--- config.mk ---
export PLATFORM = asap7
export DESIGN_NAME = fwd_hazard_unit
export DESIGN_NICKNAME = d
export VERILOG_FILES = /design/src/rtl/fwd_hazard_unit.sv
export SDC_FILE = /design/constraint.sdc
export NUM_CORES = 1
export LEC_CHECK = 0
export ABC_AREA = 0
export BUFFER_PORTS_ARGS = -buffer_cell BUFx2_ASAP7_75t_R
export CAP_MARGIN = 15
export CORE_ASPECT_RATIO = 1.4
export CORE_UTILIZATION = 50
export CORNER = BC
export CTS_CLUSTER_DIAMETER = 15
export CTS_CLUSTER_SIZE = 8
export DETAILED_ROUTE_END_ITERATION = 10
export PLACE_DENSITY = 0.85
export SYNTH_ARGS = -nofsm -noshare
export SYNTH_HDL_FRONTEND = slang
export SYNTH_SLANG_ARGS = --single-unit
--- constraint.sdc ---
# times in ps, capacitances in fF
create_clock -name clk_i -period 680 [get_ports clk_i]
set_input_delay 34 -clock clk_i [delete_from_list [all_inputs] [get_ports clk_i]]
set_output_delay 34 -clock clk_i [all_outputs]
set_load 2 [all_outputs]
--- src/rtl/fwd_hazard_unit.sv ---
// Forwarding select and load-use stall unit; tracks in-flight destination tags over DEPTH post-EX stages.
// Forwarding and stall are combinational from the tag pipeline; hold_i freezes tags and the stall counter.
module fwd_hazard_unit #(
    parameter int REG_AW   = 5,
    parameter int NUM_SRC  = 2,
    parameter int DEPTH    = 2,
    parameter int LOAD_LAT = 1,
    parameter int CNT_W    = 16,
    localparam int SEL_W   = 3
) (
    input  logic                      clk_i,
    input  logic                      rst_i,
    input  logic                      hold_i,
    input  logic                      ex_valid_i,
    input  logic [REG_AW-1:0]         ex_rd_i,
    input  logic                      ex_regwrite_i,
    input  logic                      ex_memread_i,
    input  logic [NUM_SRC*REG_AW-1:0] ex_src_i,
    input  logic [NUM_SRC*REG_AW-1:0] id_src_i,
    input  logic [NUM_SRC-1:0]        id_use_i,
    output logic [NUM_SRC*SEL_W-1:0]  fwd_sel_o,
    output logic                      load_use_stall_o,
    output logic [CNT_W-1:0]          stall_cnt_o,
    output logic                      fwd_err_o
);

    // Index 0 is stage 1 (MEM), index DEPTH-1 is the last write-back stage.
    logic [DEPTH-1:0]             v_q, rw_q, ld_q;
    logic [DEPTH-1:0][REG_AW-1:0] rd_q;
    logic [DEPTH-1:0]             live;
    logic [CNT_W-1:0]             cnt_q, cnt_d;
    logic                         err_q, err_d;
    logic                         err_now;
    logic                         found;
    logic [REG_AW-1:0]            src;

    always_comb begin
        for (int k = 0; k < DEPTH; k++) begin
            live[k] = v_q[k] & rw_q[k] & (rd_q[k] != '0);
        end
    end

    // The youngest live match wins; an unready load blocks the search of older stages.
    always_comb begin
        fwd_sel_o = '0;
        err_now   = 1'b0;
        found     = 1'b0;
        src       = '0;
        for (int j = 0; j < NUM_SRC; j++) begin
            found = 1'b0;
            src   = ex_src_i[j*REG_AW +: REG_AW];
            for (int k = 0; k < DEPTH; k++) begin
                if (!found && live[k] && (src != '0) && (rd_q[k] == src)) begin
                    found = 1'b1;
                    if (ld_q[k] && (k < LOAD_LAT)) begin
                        err_now = 1'b1;
                    end else begin
                        fwd_sel_o[j*SEL_W +: SEL_W] = SEL_W'(k + 1);
                    end
                end
            end
        end
    end

    always_comb begin
        load_use_stall_o = 1'b0;
        for (int j = 0; j < NUM_SRC; j++) begin
            if (id_use_i[j] && (id_src_i[j*REG_AW +: REG_AW] != '0)) begin
                if (ex_valid_i && ex_regwrite_i && ex_memread_i &&
                    (ex_rd_i == id_src_i[j*REG_AW +: REG_AW])) begin
                    load_use_stall_o = 1'b1;
                end
                for (int k = 0; k < DEPTH; k++) begin
                    if ((k < LOAD_LAT - 1) && live[k] && ld_q[k] &&
                        (rd_q[k] == id_src_i[j*REG_AW +: REG_AW])) begin
                        load_use_stall_o = 1'b1;
                    end
                end
            end
        end
    end

    always_comb begin
        cnt_d = cnt_q;
        if (!hold_i && load_use_stall_o && (cnt_q != {CNT_W{1'b1}})) begin
            cnt_d = cnt_q + 1'b1;
        end
        err_d = err_q | err_now;
    end

    always_ff @(posedge clk_i) begin
        if (!rst_i) begin
            v_q   <= '0;
            rw_q  <= '0;
            ld_q  <= '0;
            rd_q  <= '0;
            cnt_q <= '0;
            err_q <= 1'b0;
        end else begin
            cnt_q <= cnt_d;
            err_q <= err_d;
            if (!hold_i) begin
                v_q[0]  <= ex_valid_i;
                rw_q[0] <= ex_regwrite_i;
                ld_q[0] <= ex_memread_i;
                rd_q[0] <= ex_rd_i;
                for (int k = 1; k < DEPTH; k++) begin
                    v_q[k]  <= v_q[k-1];
                    rw_q[k] <= rw_q[k-1];
                    ld_q[k] <= ld_q[k-1];
                    rd_q[k] <= rd_q[k-1];
                end
            end
        end
    end

    assign stall_cnt_o = cnt_q;
    assign fwd_err_o   = err_q;

endmodule
--- asap7_excerpts/config.mk ---
# Excerpt of asap7/config.mk
# A value set with ?= is a default, which the design's own settings replace.
export DONT_USE_CELLS          = *x1p*_ASAP7* *xp*_ASAP7*
export DONT_USE_CELLS          += SDF* ICG*
export MIN_ROUTING_LAYER       ?= M2
export MIN_CLK_ROUTING_LAYER   ?= M4
export MAX_ROUTING_LAYER       ?= M7
--- asap7_excerpts/tech.lef ---
# Excerpt of asap7/lef/asap7_tech_1x_201209.lef
LAYER M2
  TYPE ROUTING ;
  DIRECTION HORIZONTAL ;
  WIDTH 0.018 ;
  PITCH 0.045 0.036 ;
END M2
LAYER M3
  TYPE ROUTING ;
  DIRECTION VERTICAL ;
  PITCH 0.036 ;
  WIDTH 0.018 ;
END M3
LAYER M4
  TYPE ROUTING ;
  DIRECTION HORIZONTAL ;
  PITCH 0.048 ;
  WIDTH 0.024 ;
END M4
LAYER M5
  TYPE ROUTING ;
  DIRECTION VERTICAL ;
  PITCH 0.048 ;
  WIDTH 0.024 ;
END M5
LAYER M6
  TYPE ROUTING ;
  DIRECTION HORIZONTAL ;
  PITCH 0.064 ;
  WIDTH 0.032 ;
END M6
LAYER M7
  TYPE ROUTING ;
  DIRECTION VERTICAL ;
  PITCH 0.064 ;
  WIDTH 0.032 ;
  TYPE ROUTING ;
  DIRECTION VERTICAL ;
END M7
# Excerpt of asap7/lef/asap7sc7p5t_28_R_1x_220121a.lef
SITE asap7sc7p5t
  CLASS CORE ;
  SIZE 0.054 BY 0.270 ;
END asap7sc7p5t
--- asap7_excerpts/setRC.tcl ---
# Excerpt of asap7/setRC.tcl
# kohm/um and fF/um, for estimates until the routed wires are extracted.
set_layer_rc -layer M2 -resistance 4.62311E-02 -capacitance 1.84542E-01
set_layer_rc -layer M3 -resistance 3.63251E-02 -capacitance 1.53955E-01
set_layer_rc -layer M4 -resistance 2.03083E-02 -capacitance 1.89434E-01
set_layer_rc -layer M5 -resistance 1.93005E-02 -capacitance 1.71593E-01
set_layer_rc -layer M6 -resistance 1.18619E-02 -capacitance 1.76146E-01
set_layer_rc -layer M7 -resistance 1.25311E-02 -capacitance 1.47030E-01
set_wire_rc -signal -resistance 3.23151E-02 -capacitance 1.73323E-01
set_wire_rc -clock -resistance 5.13971E-02 -capacitance 1.44549E-01
--- asap7_excerpts/cells.lib ---
/* Parts of the Liberty data used for synthesis and timing (excerpt, values as in the source). It
   holds, for a selection of cell families, the type with the most instances after synthesis of the
   first run. It also covers part of the worst setup path after synthesis of the first run. Some of
   that path's arcs have their delay table, with only the index points near the path's slews and
   loads. Of an arc's conditions, only those that set its delay on the path are kept. Units and
   nominal conditions, the same in each file, are given once. Other cells, attributes and tables are
   omitted. */
/* asap7/lib/NLDM/asap7sc7p5t_AO_RVT_FF_nldm_211120.lib.gz */
library (asap7sc7p5t_AO_RVT_FF_nldm_211120) {
  delay_model : table_lookup;
  capacitive_load_unit (1,ff);
  leakage_power_unit : "1pW";
  time_unit : "1ps";
  voltage_unit : "1V";
  nom_temperature : 0;
  nom_voltage : 0.77;
  operating_conditions (PVT_0P77V_0C) {
    process : 1;
    temperature : 0;
    voltage : 0.77;
  }
  lu_table_template (delay_template_7x7_x1) {
    variable_1 : input_net_transition;
    variable_2 : total_output_net_capacitance;
  }
  cell (AOI211x1_ASAP7_75t_R) {
    area : 0.17496;
    pin (Y) {
      direction : output;
      function : "(!A1 * !B * !C) + (!A2 * !B * !C)";
      timing () {
        related_pin : "B";
        timing_sense : negative_unate;
        timing_type : combinational;
        when : "(!A1 * A2 * !C)";
        cell_fall (delay_template_7x7_x1) {
          index_1 ("5, 10, 20");
          index_2 ("5.76, 11.52");
          values ( \
            "18.4501, 31.783", \
            "20.0345, 33.3394", \
            "23.271, 36.5158" \
          );
        }
      }
    }
    pin (A1) {
      direction : input;
      capacitance : 0.91577;
    }
    pin (A2) {
      direction : input;
      capacitance : 0.997;
    }
    pin (B) {
      direction : input;
      capacitance : 0.975073;
    }
    pin (C) {
      direction : input;
      capacitance : 1.05968;
    }
  }
}
/* asap7/lib/NLDM/asap7sc7p5t_INVBUF_RVT_FF_nldm_220122.lib.gz */
library (asap7sc7p5t_INVBUF_RVT_FF_nldm_211120) {
  lu_table_template (delay_template_7x7_x1) {
    variable_1 : input_net_transition;
    variable_2 : total_output_net_capacitance;
  }
  cell (BUFx6f_ASAP7_75t_R) {
    area : 0.1458;
    pin (Y) {
      direction : output;
      function : "A";
      timing () {
        related_pin : "A";
        timing_sense : positive_unate;
        timing_type : combinational;
        cell_fall (delay_template_7x7_x1) {
          index_1 ("40, 80");
          index_2 ("5.76, 11.52");
          values ( \
            "22.59, 25.426", \
            "28.9333, 31.9833" \
          );
        }
      }
    }
    pin (A) {
      direction : input;
      capacitance : 1.33316;
    }
  }
  cell (INVx1_ASAP7_75t_R) {
    area : 0.04374;
    leakage_power () {
      value : 32.6162;
    }
    pin (Y) {
      direction : output;
      function : "!A";
    }
    pin (A) {
      direction : input;
      capacitance : 0.683716;
    }
  }
}
/* asap7/lib/NLDM/asap7sc7p5t_OA_RVT_FF_nldm_211120.lib.gz */
library (asap7sc7p5t_OA_RVT_FF_nldm_211120) {
  cell (OA211x2_ASAP7_75t_R) {
    area : 0.11664;
    leakage_power () {
      value : 109.87;
    }
    pin (Y) {
      direction : output;
      function : "(A1 * B * C) + (A2 * B * C)";
    }
    pin (A1) {
      direction : input;
      capacitance : 0.541166;
    }
    pin (A2) {
      direction : input;
      capacitance : 0.570419;
    }
    pin (B) {
      direction : input;
      capacitance : 0.437017;
    }
    pin (C) {
      direction : input;
      capacitance : 0.447261;
    }
  }
}
/* asap7/lib/NLDM/asap7sc7p5t_SIMPLE_RVT_FF_nldm_211120.lib.gz */
library (asap7sc7p5t_SIMPLE_RVT_FF_nldm_250407) {
  lu_table_template (delay_template_7x7) {
    variable_1 : input_net_transition;
    variable_2 : total_output_net_capacitance;
  }
  cell (AND5x2_ASAP7_75t_R) {
    area : 0.2916;
    pin (Y) {
      direction : output;
      function : "(A * B * C * D * E)";
      timing () {
        related_pin : "D";
        timing_sense : positive_unate;
        timing_type : combinational;
        cell_rise (delay_template_7x7) {
          index_1 ("40, 80, 160");
          index_2 ("5.76, 11.52");
          values ( \
            "40.7251, 49.857", \
            "43.8366, 53.1216", \
            "47.8755, 57.3034" \
          );
        }
      }
    }
    pin (A) {
      direction : input;
      capacitance : 1.08663;
    }
    pin (B) {
      direction : input;
      capacitance : 1.0386;
    }
    pin (C) {
      direction : input;
      capacitance : 1.07039;
    }
    pin (D) {
      direction : input;
      capacitance : 1.03709;
    }
    pin (E) {
      direction : input;
      capacitance : 1.02537;
    }
  }
  cell (NOR3x2_ASAP7_75t_R) {
    area : 0.2916;
    pin (Y) {
      direction : output;
      function : "(!A * !B * !C)";
      timing () {
        related_pin : "C";
        timing_sense : negative_unate;
        timing_type : combinational;
        cell_rise (delay_template_7x7) {
          index_1 ("20, 40");
          index_2 ("2.88, 5.76, 11.52, 23.04");
          values ( \
            "13.7232, 17.7816, 25.4074, 40.5138", \
            "15.9277, 20.4299, 28.6732, 43.9732" \
          );
        }
      }
    }
    pin (A) {
      direction : input;
      capacitance : 2.90047;
    }
    pin (B) {
      direction : input;
      capacitance : 2.83544;
    }
    pin (C) {
      direction : input;
      capacitance : 2.63188;
    }
  }
  cell (OR5x2_ASAP7_75t_R) {
    area : 0.13122;
    pin (Y) {
      direction : output;
      function : "(A) + (B) + (C) + (D) + (E)";
      timing () {
        related_pin : "D";
        timing_sense : positive_unate;
        timing_type : combinational;
        cell_fall (delay_template_7x7) {
          index_1 ("20, 40, 80");
          index_2 ("2.88, 5.76");
          values ( \
            "44.4456, 50.171", \
            "47.3673, 53.0912", \
            "51.8557, 57.7138" \
          );
        }
      }
    }
    pin (A) {
      direction : input;
      capacitance : 0.567263;
    }
    pin (B) {
      direction : input;
      capacitance : 0.522543;
    }
    pin (C) {
      direction : input;
      capacitance : 0.520554;
    }
    pin (D) {
      direction : input;
      capacitance : 0.52043;
    }
    pin (E) {
      direction : input;
      capacitance : 0.562403;
    }
  }
  cell (XNOR2x2_ASAP7_75t_R) {
    area : 0.16038;
    pin (Y) {
      direction : output;
      function : "(A * B) + (!A * !B)";
      timing () {
        related_pin : "B";
        timing_sense : non_unate;
        timing_type : combinational;
        cell_rise (delay_template_7x7) {
          index_1 ("10, 20");
          index_2 ("1.44, 2.88, 5.76");
          values ( \
            "21.748, 24.0141, 28.081", \
            "24.3823, 26.647, 30.717" \
          );
        }
      }
    }
    pin (A) {
      direction : input;
      capacitance : 1.08224;
    }
    pin (B) {
      direction : input;
      capacitance : 1.01434;
    }
  }
  cell (XOR2x2_ASAP7_75t_R) {
    area : 0.16038;
    cell_leakage_power : 157.72;
    leakage_power () {
      value : 157.72;
    }
    pin (Y) {
      direction : output;
      function : "(A * !B) + (!A * B)";
    }
    pin (A) {
      direction : input;
      capacitance : 0.995826;
    }
    pin (B) {
      direction : input;
      capacitance : 1.08174;
    }
  }
}
/* asap7/lib/NLDM/asap7sc7p5t_SEQ_RVT_FF_nldm_220123.lib */
library (asap7sc7p5t_SEQ_RVT_FF_nldm_220123) {
  lu_table_template (delay_template_7x7) {
    variable_1 : input_net_transition;
    variable_2 : total_output_net_capacitance;
  }
  cell (DFFHQNx1_ASAP7_75t_R) {
    area : 0.2916;
    leakage_power () {
      value : 150.698;
    }
    pin (QN) {
      direction : output;
      function : "IQN";
      timing () {
        related_pin : "CLK";
        timing_sense : non_unate;
        timing_type : rising_edge;
        cell_fall (delay_template_7x7) {
          index_1 ("5, 10");
          index_2 ("2.88, 5.76, 11.52");
          values ( \
            "41.5655, 50.4255, 65.2031", \
            "43.095, 51.954, 66.7169" \
          );
        }
      }
    }
    pin (CLK) {
      direction : input;
      capacitance : 0.52201;
    }
    pin (D) {
      direction : input;
      capacitance : 0.62135;
    }
    ff (IQN,IQNN) {
      clocked_on : "CLK";
      next_state : "!D";
    }
  }
}
; Word-level counts from Yosys, hierarchy flattened
; Cells that the tools add are included.
[word_totals]
ff_bits = 32
input_bits = 33
wordCells = 62
out_inout_bits = 24
[classes]
reduce_logical = 27
eq_ne = 7
n_bitwise = 5
n_mux = 15
addsub = 1
[ops]
columns = operator, n
row1 = $eq 5x5->1, 6
row2 = $reduce_bool 5->1, 6
row3 = $logic_and 1x1->1, 18
row4 = $add 16x1->16 const B, 1
row5 = $ne 16x16->1 const B, 1
row6 = $mux 1, 13
row7 = $mux 3, 2
row8 = $and 1x1->1, 4
row9 = $logic_not 1->1, 3
row10 = $or 1x1->1, 1

; Longest topological paths before layout
; Gate-level depths: netlist of the first run.
[depth]
word_depth = 10
depth_mapped = 7
mapped_depth_nobuf = 6

; Worst setup path before layout of the first run
; Ideal clock, no wire load.
[synth_path]
kind = reg2reg
startpoint = register cnt_q[3], in the netlist stall_cnt_o[3]
endpoint = register cnt_q[0], in the netlist stall_cnt_o[0]
setup_ps = 15.0
required_ps = 665.0
path_buffers = 1
path_slack_ps = 426.6
stages_incl_launch_ff = 8
synth_period_minus_slack_ps = 253.4
arrival_time_ps = 238.4
cell_sequence = DFFHQNx1 > OR5x2 > NOR3x2 > AND5x2 > AOI211x1 > BUFx6f > XNOR2x2 > AND2x2
[synth_between]
elab_chain_len = 2
[synth_lines]
columns = item, line
row1 = "start, declared", 31  ; logic [CNT_W-1:0] cnt_q, cnt_d;
row2 = "start signal, assigned", 100  ; cnt_q <= cnt_d;
row3 = $ne 16x16->1, 85  ; if (!hold_i && load_use_stall_o && (cnt_q != {CNT_W{1'b1}})) begin
row4 = $logic_and 1x1->1, 85
; Every way passes these cells.
; A chain may end at the register's enable or synchronous reset.

; Worst setup path in the final report of the first run
[layout_path]
startpoint = register cnt_q[0], in the netlist stall_cnt_o[0]
endpoint = register cnt_q[8], in the netlist stall_cnt_o[8]
[layout_between]
elab_chain_len = 2
word_cells_on_any_way = 3
classes_between = 1 x add/sub / 1 x eq/ne / 1 x reduce/logical
[layout_lines]
columns = item
row1 = branches (longest 2 deep; another with $add 16x1->16)
; Several ways; the timed one is not identified.

; Cells and area after synthesis of the first run, for the excerpt's cell types
[synth_cell_usage]
columns = lib_cell, n, total_area_um2
row1 = INVx1, 34, 1.487
row2 = DFFHQNx1, 32, 9.331
row3 = XOR2x2, 25, 4.010
row4 = OA211x2, 24, 2.799
row5 = AOI211x1, 4, 0.700
row6 = XNOR2x2, 3, 0.481
row7 = BUFx6f, 2, 0.292
row8 = AND5x2, 1, 0.292
row9 = NOR3x2, 1, 0.292
row10 = OR5x2, 1, 0.131
row11 = other types (24), 97, 10.250
row12 = all cells, 224, 30.064

; Cell delays on the worst setup path before layout of the first run
; Ideal clock, no wire load.
[synth_path_start]
kind = reg2reg
launch_clk_at_ps = 0.0
[synth_path_arcs]
columns = lib_cell, arc, edges, input_slew_ps, fanout, load_cap_fF, arc_delay_ps, out_arrival_ps
row1 = DFFHQNx1, CLK -> QN, rise -> fall, 0.0, 4, 3.16, 40.9, 40.9
row2 = OR5x2, D -> Y, fall -> fall, 26.0, 5, 5.54, 50.6, 91.5
row3 = NOR3x2, C -> Y, fall -> rise, 25.1, 9, 11.02, 25.6, 117.0
row4 = AND5x2, D -> Y, rise -> rise, 43.9, 3, 2.46, 35.8, 152.8
row5 = AOI211x1, B -> Y, rise -> fall, 15.6, 5, 5.91, 22.2, 175.0
row6 = BUFx6f, A -> Y, fall -> fall, 62.5, 10, 10.05, 28.4, 203.4
row7 = XNOR2x2, B -> Y, fall -> rise, 13.7, 1, 0.58, 21.4, 224.8
row8 = AND2x2, B -> Y, rise -> rise, 6.8, 1, 0.62, 13.7, 238.4
[synth_path_end]
arrival_time_ps = 238.4
required_ps = 665.0
path_slack_ps = 426.6

==> flow_summary.yaml, run 1 <==
clocking:
  cts_hold_buf: 0
  htree_levels: 2
  insertion_delay_ps: 39
  cts_root_buffer: "BUFx2"
  cts.sinks: 32
  numCtsBuffers: 5
  cts.path.max_buffers: 2
  path_clk_slew_ps: 26
  postCtsSetupBuffers: 0
  cts_tree: "done"
  cts_resized: 0
layout:
  syn2layout_area_growth_pct: 20.7
  multi_input_area_um2: 18.4
  fin_cells: 344
  drive_gt1_share_pct: 54.0
  regArea_um2: 9.33
  layout_commonest_cell: "BUFx2"
  antenna_cells: 0
  fill_cells: 314
  fin_util_pct: 62.8
  layout_common_cells: "59 x BUFx2, 34 x INVx1, 32 x DFFHQNx1, 25 x XOR2x2, 24 x OA211x2"
  fin_nets: 310
pwr:
  cellPowerDensity_mw_per_mm2: 4710
  finalPower_mw: 0.171
  leakage_nw: 23.3
  irDropWorstVdd_v: 0.00132
logic_synthesis:
  netlist_area_um2: 30.1
  yosysWarnings: 1
  synth_seq_cells: 32
  synthCells: 224
  synth-seq-area-share_pct: 31.0
  avgSynthCellArea_um2: 0.134
  ys_types: 34
floorplan:
  fp-row-count: 33
  die_x_um: 8.55
  core_um2: 57.7
  die_area_um2: 95.6
  initial_core_util_pct: 52.1
  ios: 57
  die_y_um: 11.2
sta:
  setup_ws_ps: 395
  skew_ps: 3.09
  setup_violations: 0
  drv_slew: 0
  hold_violations: 0
  worst_pin_slew_ps: 166
  min_period_ps: 285
  fin_crit_sh_pct: 41.8
  setup-tns-final_ps: 0
  rsz0062_at_grt: "false"
  clock.fmax_mhz: 3510
  max_slew_margin_pct: 48.2
critical_path:
  rrSetupSlack_ps: 395
  cpMaxStageDelayCell: "DFFHQNx1"
  path_max_fanout: 14
  crit_buf_inv: 0
  cp-end-kind: "register"
  start_kind: "register"
  path_delay_family: "simple AND/OR/NAND/NOR gates"
  cp_cell_sequence: "OR5x2, NOR3x2, AND5x2, AOI211x1, NAND2x2, OA211x2"
  slowest_delay_ps: 51
  critPathRequiredTime_ps: 711
  critical_path_class: "register to register"
  worstPathArrival_ps: 316
placement:
  gp_congestion: 0.520
  place_hpwl_um: 435
  dp.cells: 336
  dp_slack_ps: 396
  port_buffers: 54
routing:
  antenna_left: 0
  drc: 0
  routed_wl_um: 549
  drtIter0Drc: 56
  vias: 2160
  drt_pass1_iterations: 2
  wire_per_inst_um: 1.60
  drt-vias-per-instance: 6.28
global_routing:
  grt_start_max_net_pins: 32
  grt_pass1_wl_um: 924
  grt_pass1_vias: 2174
  track_usage_pct: 7.35
  grt_remaining_overflow: 0
min_path:
  hold_path.class: "primary input to register"
run:
  drv_cap: 0
run_status:
  outcome: "finished, final reports clean"
worst reg2reg max path: cells and delay by family, from the launching register on:
family	cells	stage delay [ps]
AND/OR/NAND/NOR	4	153
AO/OA/AOI/OAI	2	72
flip-flops	1	51
sequential cells by signal, summed over array words and instances, names as in the netlist:
name and count:
fwd_err_o 1, stall_cnt_o 16, rw_q 2, rd_q 10, ld_q 1, v_q 2
cells in the mapped netlist:
| master | number | area, um^2 |
|---|---|---|
| OA211x2 | 24 | 2.80 |
| AO21x1 | 6 | 0.525 |
| OR2x2 | 12 | 1.05 |
| OAI21x1 | 4 | 0.467 |
| AO22x1 | 1 | 0.131 |
| AOI211x1 | 4 | 0.700 |
| OR4x2 | 3 | 0.350 |
| AND3x1 | 6 | 0.525 |
| AND4x1 | 8 | 0.816 |
| NOR2x1 | 5 | 0.437 |
| TIELOx1 | 1 | 0.0437 |
| AO31x2 | 6 | 1.40 |
| OR3x1 | 5 | 0.437 |
| XNOR2x2 | 3 | 0.481 |
| OR4x1 | 3 | 0.306 |
| NAND3x1 | 1 | 0.160 |
| OR2x4 | 1 | 0.117 |
| OR5x2 | 1 | 0.131 |
| BUFx6f | 2 | 0.292 |
| AND2x2 | 5 | 0.437 |
| NAND2x2 | 1 | 0.146 |
| INVx1 | 34 | 1.49 |
| NAND2x1 | 9 | 0.787 |
| AND5x2 | 1 | 0.292 |
| NOR3x2 | 1 | 0.292 |
| AOI21x1 | 3 | 0.350 |
| OA21x2 | 3 | 0.306 |
| AND5x1 | 1 | 0.117 |
| DFFHQNx1 | 32 | 9.33 |
| AO211x2 | 1 | 0.233 |
| XOR2x2 | 25 | 4.01 |
| OR3x4 | 1 | 0.131 |
| BUFx2 | 7 | 0.510 |
| OR5x1 | 4 | 0.467 |
power by group:
group,switching [mW],internal [mW],total (mW)
Sequential,0.00293,0.0728,0.0757
Combinational,0.0105,0.0175,0.0280
Clock,0.0271,0.0401,0.0671
Total,0.0405,0.130,0.171
per-stage QoR:
| stage | hold slack [ps] | area (um^2) |
|---|---|---|
| after detailed placement | 36.7 | 35.2 |
| after CTS | 30.5 | 36.3 |
| after global routing | 31.4 | 36.3 |
| after floorplan | 35.2 | 30.1 |
| final | 31.1 | 36.3 |
| after global placement | 36.2 | 35.2 |
final cells by class:
| type | instances | share of cell area [%] |
|---|---|---|
| clock buffer | 7 | 2.85 |
| clock inverter | 1 | 0.201 |
| inverter | 34 | 4.10 |
| multi-input combinational | 148 | 50.7 |
| sequential | 32 | 25.7 |
| tap | 66 | 5.31 |
| tie | 2 | 0.241 |
| timing repair buffer | 54 | 10.9 |
worst paths after layout:
path,start,end,depth (start not counted)
worst max-delay path,stall_cnt_o[0],stall_cnt_o[8],6
worst min-delay path,rst_i,fwd_err_o,2
worst max register to register,stall_cnt_o[0],stall_cnt_o[8],6
worst min register to register,stall_cnt_o[15],stall_cnt_o[15],1
cell families (layout without fill, tap and decap cells):
kind of cell    Yosys count  after routing  synth area share, %
compound gates           52             52                 23.0
xor+xnor                 28             28                 14.9
buf+inv                  43             96                 7.61
flops                    32             32                 31.0
other cells               1              2                0.145
simple gates             68             68                 23.3
layer usage:
| layer | vias to the layer above | routed length (um) | global-route usage [%] |
|---|---|---|---|
| M1 | 881 | - | - |
| M2 | 1122 | 200 | 14.1 |
| M3 | 121 | 278 | 15.7 |
| M4 | 36 | 41 | 2.60 |
| M5 | 0 | 29 | 3.23 |
| M6 | 0 | 0 | 0 |
| M7 | - | 0 | 0 |
Power figures use the tool's default switching activity.
==> run 2: changes to the inputs <==
--- a/config.mk
+++ b/config.mk
@@ -9,12 +9,12 @@
 export BUFFER_PORTS_ARGS = -buffer_cell BUFx2_ASAP7_75t_R
 export CAP_MARGIN = 15
 export CORE_ASPECT_RATIO = 1.4
-export CORE_UTILIZATION = 50
+export CORE_UTILIZATION = 49
 export CORNER = BC
 export CTS_CLUSTER_DIAMETER = 15
 export CTS_CLUSTER_SIZE = 8
 export DETAILED_ROUTE_END_ITERATION = 10
-export PLACE_DENSITY = 0.85
+export PLACE_DENSITY = 0.87
 export SYNTH_ARGS = -nofsm -noshare
 export SYNTH_HDL_FRONTEND = slang
 export SYNTH_SLANG_ARGS = --single-unit
==> constraint.sdc (replaced) <==
# times in ps, capacitances in fF
create_clock -name clk_i -period 260 [get_ports clk_i]
set_input_delay 13 -clock clk_i [delete_from_list [all_inputs] [get_ports clk_i]]
set_output_delay 13 -clock clk_i [all_outputs]
set_load 2 [all_outputs]
==> run 2 against run 1 <==
Net effect: clock power rose by 67%; non-clock buffer count rose by 3; via count is 0.69% higher; critical path type unchanged; routed wire length grew 1.5%; combinational power grew to 2.6 times the previous value; register-to-register slack worse by 370 ps.
==> flow_summary.yaml, run 2 (synthesis gave the netlist of run 1 again) <==
critical_path:
  start_kind: "register"
  rr_startpoint: "stall_cnt_o[0]"
  critPathRequiredTime_ps: 291
  slowest_delay_ps: 52
  critical_path_class: "register to register"
  worstPathArrival_ps: 266
  crit_buf_inv: 1
  r2r-end: "stall_cnt_o[11]"
  path_delay_family: "simple AND/OR/NAND/NOR gates"
  cp-end-kind: "register"
  path_max_fanout: 14
  ff2ff_path_depth: 7
  cpMaxStageDelayCell: "DFFHQNx1"
  cp_cell_sequence: "OR5x2, NOR3x2, AND5x2, AOI211x1, BUFx3, NAND2x2, OA211x2"
  cp_num_cells: 7
  rrSetupSlack_ps: 25
floorplan:
  initial_core_util_pct: 49.7
  core_um2: 60.5
  die_x_um: 8.62
  die_y_um: 11.3
  ios: 57
  die_area_um2: 97.1
  fp-row-count: 34
layout:
  largest_register_ffs: 16
  drive_gt1_share_pct: 54.4
  syn2layout_area_growth_pct: 20.3
  fill_cells: 339
  layout_common_cells: "59 x BUFx2, 34 x INVx1, 32 x DFFHQNx1, 25 x XOR2x2, 24 x OA211x2"
  regArea_um2: 9.33
  fin_nets: 313
  antenna_cells: 0
  layout_commonest_cell: "BUFx2"
  multi_input_area_um2: 18.4
  fin_cells: 349
clocking:
  postCtsSetupBuffers: 0
  cts.sinks: 32
  cts_tree: "done"
  htree_levels: 2
  numCtsBuffers: 5
  cts_hold_buf: 0
  cts_resized: 0
  cts.path.max_buffers: 2
  insertion_delay_ps: 38
  path_clk_slew_ps: 24
  cts_root_buffer: "BUFx2"
sta:
  clock.fmax_mhz: 4250
  fin_crit_sh_pct: 90.5
  setup-tns-final_ps: 0
  max_slew_margin_pct: 75.0
  hold_violations: 0
  drv_slew: 0
  skew_ps: 3.53
  setup_violations: 0
  rsz0062_at_grt: "false"
  setup_ws_ps: 24.8
  min_period_ps: 235
  worst_pin_slew_ps: 80.1
routing:
  drt_pass1_iterations: 2
  vias: 2175
  antenna_left: 0
  routed_wl_um: 557
  drc: 0
  drtIter0Drc: 62
  wire_per_inst_um: 1.60
  drt-vias-per-instance: 6.23
global_routing:
  grt_remaining_overflow: 0
  grt_pass1_wl_um: 926
  grt_pass1_vias: 2212
  track_usage_pct: 7.33
  grt_start_max_net_pins: 32
min_path:
  min_from: "rst_i"
  hold_path_end: "stall_cnt_o[13]"
  whs_path_depth: 2
  hold_path.class: "primary input to register"
pwr:
  cellPowerDensity_mw_per_mm2: 10600
  leakage_nw: 23.2
  irDropWorstVdd_v: 0.00230
  finalPower_mw: 0.383
placement:
  dp.cells: 341
  gp_congestion: 0.554
  port_buffers: 54
  place_hpwl_um: 455
  dp_slack_ps: 23.3
run:
  drv_cap: 0
run_status:
  outcome: "finished, final reports clean"
## run 2: worst max path at each step
stage / start / slack, ps / end
finish: stall_cnt_o[0] / 25 / stall_cnt_o[11]
global route: stall_cnt_o[0] / 19 / stall_cnt_o[11]
CTS: stall_cnt_o[0] / 26 / stall_cnt_o[11]
detailed placement: stall_cnt_o[0] / 23 / stall_cnt_o[2]
global placement: stall_cnt_o[3] / 26 / stall_cnt_o[0]
floorplan: stall_cnt_o[3] / 7 / stall_cnt_o[0]
## run 2: routing by layer
layer	wire length (um)	global-route usage [%]	vias up
M5	36	3.38	0
M4	43	3.17	38
M1	-	-	887
M7	0	0	-
M3	287	16.1	108
M6	0	0	0
M2	190	13.1	1142
## run 2: power by group
part	switching (mW)	total [mW]	leakage [nW]	internal (mW)
logic	0.0275	0.0732	17.5	0.0457
registers	0.00772	0.198	5.22	0.190
clock network	0.0657	0.112	0.440	0.0463
## run 2: per-stage QoR
stage	hold slack, ps	area (um^2)	utilization [%]
after floorplan	15.1	30.1	-
after global placement	36.2	35.5	58.7
after detailed placement	36.8	35.5	58.7
after CTS	8.88	36.2	59.8
after global routing	10.2	36.2	59.8
final	8.86	36.2	59.8
## run 2: final cells by class
class / instances / share of cell area [%]
clock inverters: 1 / 0.202
multi-input cells: 148 / 50.9
well taps: 68 / 5.48
clock buffers: 7 / 1.65
repair buffers: 57 / 11.6
tie cells: 2 / 0.242
inverters: 34 / 4.11
flip-flops and latches: 32 / 25.8
==> run 3: changes to the inputs <==
==> config.mk (replaced) <==
export PLATFORM = asap7
export DESIGN_NAME = fwd_hazard_unit
export DESIGN_NICKNAME = d
export VERILOG_FILES = /design/src/rtl/fwd_hazard_unit.sv
export SDC_FILE = /design/constraint.sdc
export NUM_CORES = 1
export LEC_CHECK = 0
export ABC_AREA = 1
export BUFFER_PORTS_ARGS = -buffer_cell BUFx2_ASAP7_75t_R
export CAP_MARGIN = 15
export CORE_ASPECT_RATIO = 1.4
export CORE_UTILIZATION = 50
export CORNER = BC
export CTS_CLUSTER_DIAMETER = 15
export CTS_CLUSTER_SIZE = 8
export DETAILED_ROUTE_END_ITERATION = 10
export PLACE_DENSITY = 0.86
export SYNTH_ARGS = -nofsm -noshare
export SYNTH_HDL_FRONTEND = slang
export SYNTH_SLANG_ARGS = --single-unit
==> run 3 against run 2 <==
Net effect: worst setup slack better by 10 ps; critical endpoint is now stall_cnt_o[7]; clock power is 5% higher; die area is 21% higher; global-route usage is 0.36 points higher.
==> flow_summary.yaml, run 3 <==
run_status:
  outcome: "finished, final reports clean"
critical_path:
  r2r-end: "stall_cnt_o[7]"
  path_max_fanout: 9
  rr_startpoint: "stall_cnt_o[0]"
  cp-end-kind: "register"
  critical_path_class: "register to register"
  crit_start: "stall_cnt_o[0]"
  cp-endpoint: "stall_cnt_o[7]"
  start_kind: "register"
  rrSetupSlack_ps: 35
  worstPathArrival_ps: 249
  critPathRequiredTime_ps: 284
  ff2ff_path_depth: 7
global_routing:
  grt_start_max_net_pins: 25
  grt_pass1_wl_mm: 1.17
  grt_remaining_overflow: 0
  track_usage_pct: 7.69
  grt_pass1_vias: 2639
clocking:
  cts_resized: 0
  htree_levels: 2
  insertion_delay_ps: 37
  path_clk_slew_ps: 21
  cts_tree: "done"
  postCtsSetupBuffers: 0
  cts_root_buffer: "BUFx2"
  numCtsBuffers: 5
  cts.path.max_buffers: 2
  cts.sinks: 32
  cts_hold_buf: 4
placement:
  place_hpwl_um: 562
  dp.cells: 420
  port_buffers: 54
  gp_congestion: 0.535
  dp_slack_ps: 40.4
routing:
  antenna_left: 0
  wire_per_inst_um: 1.56
  vias: 2568
  drt_pass1_iterations: 3
  drc: 0
  routed_wl_um: 674
  wl_m3_um: 346
  drtIter0Drc: 19
  m2_length_um: 235
  drt-vias-per-instance: 5.94
  wl_m4_um: 53
logic_synthesis:
  ys_types: 31
  netlist.area_leader.share_pct: 24.1
  synthFlopType: "DFFHQNx1"
  netlist_area_um2: 38.7
  synthMostInstantiatedCell: "DFFHQNx1"
  synthArstFlopShare_pct: 0
  synthCells: 296
  yosysWarnings: 1
  synth_seq_cells: 32
  yosys.area.top_type: "DFFHQNx1"
  avgSynthCellArea_um2: 0.131
  synth-seq-area-share_pct: 24.1
  synth_commonest_cells: "32 x DFFHQNx1, 30 x INVx1, 28 x AOI21x1, 28 x NAND2x1, 25 x NOR2x1"
  synth_area_leaders: "DFFHQNx1 24%, XOR2x2 9.1%, AOI21x1 8.4%, NAND3x1 7.9%, XNOR2x2 7.0%"
pwr:
  cellPowerDensity_mw_per_mm2: 9230
  irDropWorstVdd_v: 0.00245
  power_frac_comb_pct: 23.8
  switchingPower_mw: 0.114
  finalPower_mw: 0.417
  intPower_mw: 0.302
  swShare_pct: 27.4
  pwr-share-seq_pct: 47.9
  leakage_nw: 27.7
  clockPowerShare_pct: 28.3
sta:
  max_slew_margin_pct: 75.1
  min_period_ps: 225
  rsz0062_at_grt: "false"
  setup-tns-final_ps: 0
  setup_ws_ps: 34.9
  clock.fmax_mhz: 4440
  drv_slew: 0
  worst_pin_slew_ps: 79.5
  hold_violations: 0
  setup_violations: 0
  skew_ps: 3.02
  fin_crit_sh_pct: 86.6
layout:
  fill_cells: 411
  largest_register_ffs: 16
  antenna_cells: 0
  fin_cells: 432
  fin_util_pct: 59.5
  drive_gt1_share_pct: 38.5
  fin_nets: 389
  layout_commonest_cell: "BUFx2"
  layout_common_cells: "65 x BUFx2, 32 x DFFHQNx1, 30 x INVx1, 28 x NAND2x1, 28 x AOI21x1"
  syn2layout_area_growth_pct: 16.6
floorplan:
  fp-row-count: 38
  die_x_um: 9.43
  die_area_um2: 117
  core_um2: 75.9
  ios: 57
  initial_core_util_pct: 51.0
  die_y_um: 12.4
run:
  drv_cap: 0
min_path:
  hold_path.class: "primary input to register"
-- run 3: cell count changes after synthesis, moves of 14 or more --
cell,previous run,this run
AOI21x1,3,28
NOR2x1,5,25
NAND2x1,9,28
OAI21x1,4,21
XNOR2x2,3,17
OA211x2,24,6
NAND3x1,1,19
-- run 3: how the worst min path moves through the flow --
stage | from | to | slack, ps | cells past startpoint
finish | ex_rd_i[2] | rd_q[2] | 1 | 2
global placement | fwd_err_o | fwd_err_o | 36 | 1
global route | ex_rd_i[2] | rd_q[2] | 0.04 | 2
detailed placement | fwd_err_o | fwd_err_o | 37 | 1
floorplan | ex_rd_i[4] | rd_q[4] | 24 | 2
CTS | ex_rd_i[0] | rd_q[0] | 0.2 | 2
-- run 3: routing by layer --
layer	GRT usage [%]	up-vias	part of all wire [%]
M4	2.29	33	7.9
M5	3.70	0	5.8
M7	0	-	0
M2	14.9	1330	35
M1	-	1081	-
M6	0	0	0
M3	16.5	124	51
-- run 3: per-stage QoR --
stage	hold slack, ps	cell area [um^2]
finish	1.35	45.1
global route	0.0438	45.1
CTS	0.237	45.1
detailed placement	37.2	44.1
global placement	36.2	43.9
floorplan	23.7	38.7
-- run 3: cell type report --
cell class | count | area (um^2) | share of cell area, %
tie cells | 2 | 0.0875 | 0.194
multi-input cells | 219 | 26.6 | 58.9
clock buffers | 7 | 0.671 | 1.49
repair buffers | 64 | 4.80 | 10.6
flip-flops and latches | 32 | 9.33 | 20.7
inverters | 32 | 1.43 | 3.17
well taps | 76 | 2.22 | 4.91
-- run 3: cells by family (layout without fill, tap and decap cells) --
kind of cell / count (synthesis) / after routing / synth area share [%]
buffers and inverters: 44 / 103 / 7.05
and+or+nand+nor: 109 / 109 / 31.8
DFF: 32 / 32 / 24.1
AOI/OAI and AO/OA: 70 / 70 / 20.3
other: 1 / 2 / 0.113
xor gates and xnor gates: 40 / 40 / 16.6
-- run 3: power groups by stage --
stage / combinational [mW] / clock [mW] / sequential [mW]
floorplan: 0.0751 / 0 / 0.205
global route: 0.103 / 0.124 / 0.200
detailed placement: 0.0975 / 0 / 0.207
CTS: 0.0990 / 0.118 / 0.200
finish: 0.0991 / 0.118 / 0.200
global placement: 0.0959 / 0 / 0.207
-- run 3: critical path, cell delays in order (launching register included) --
cell and delay [ps]:
DFFHQNx1 54, NOR2x2 18, NAND3x1 20, NOR3x2 21, AND4x1 45, BUFx3 30
OAI21x1 11, AOI21x1 9
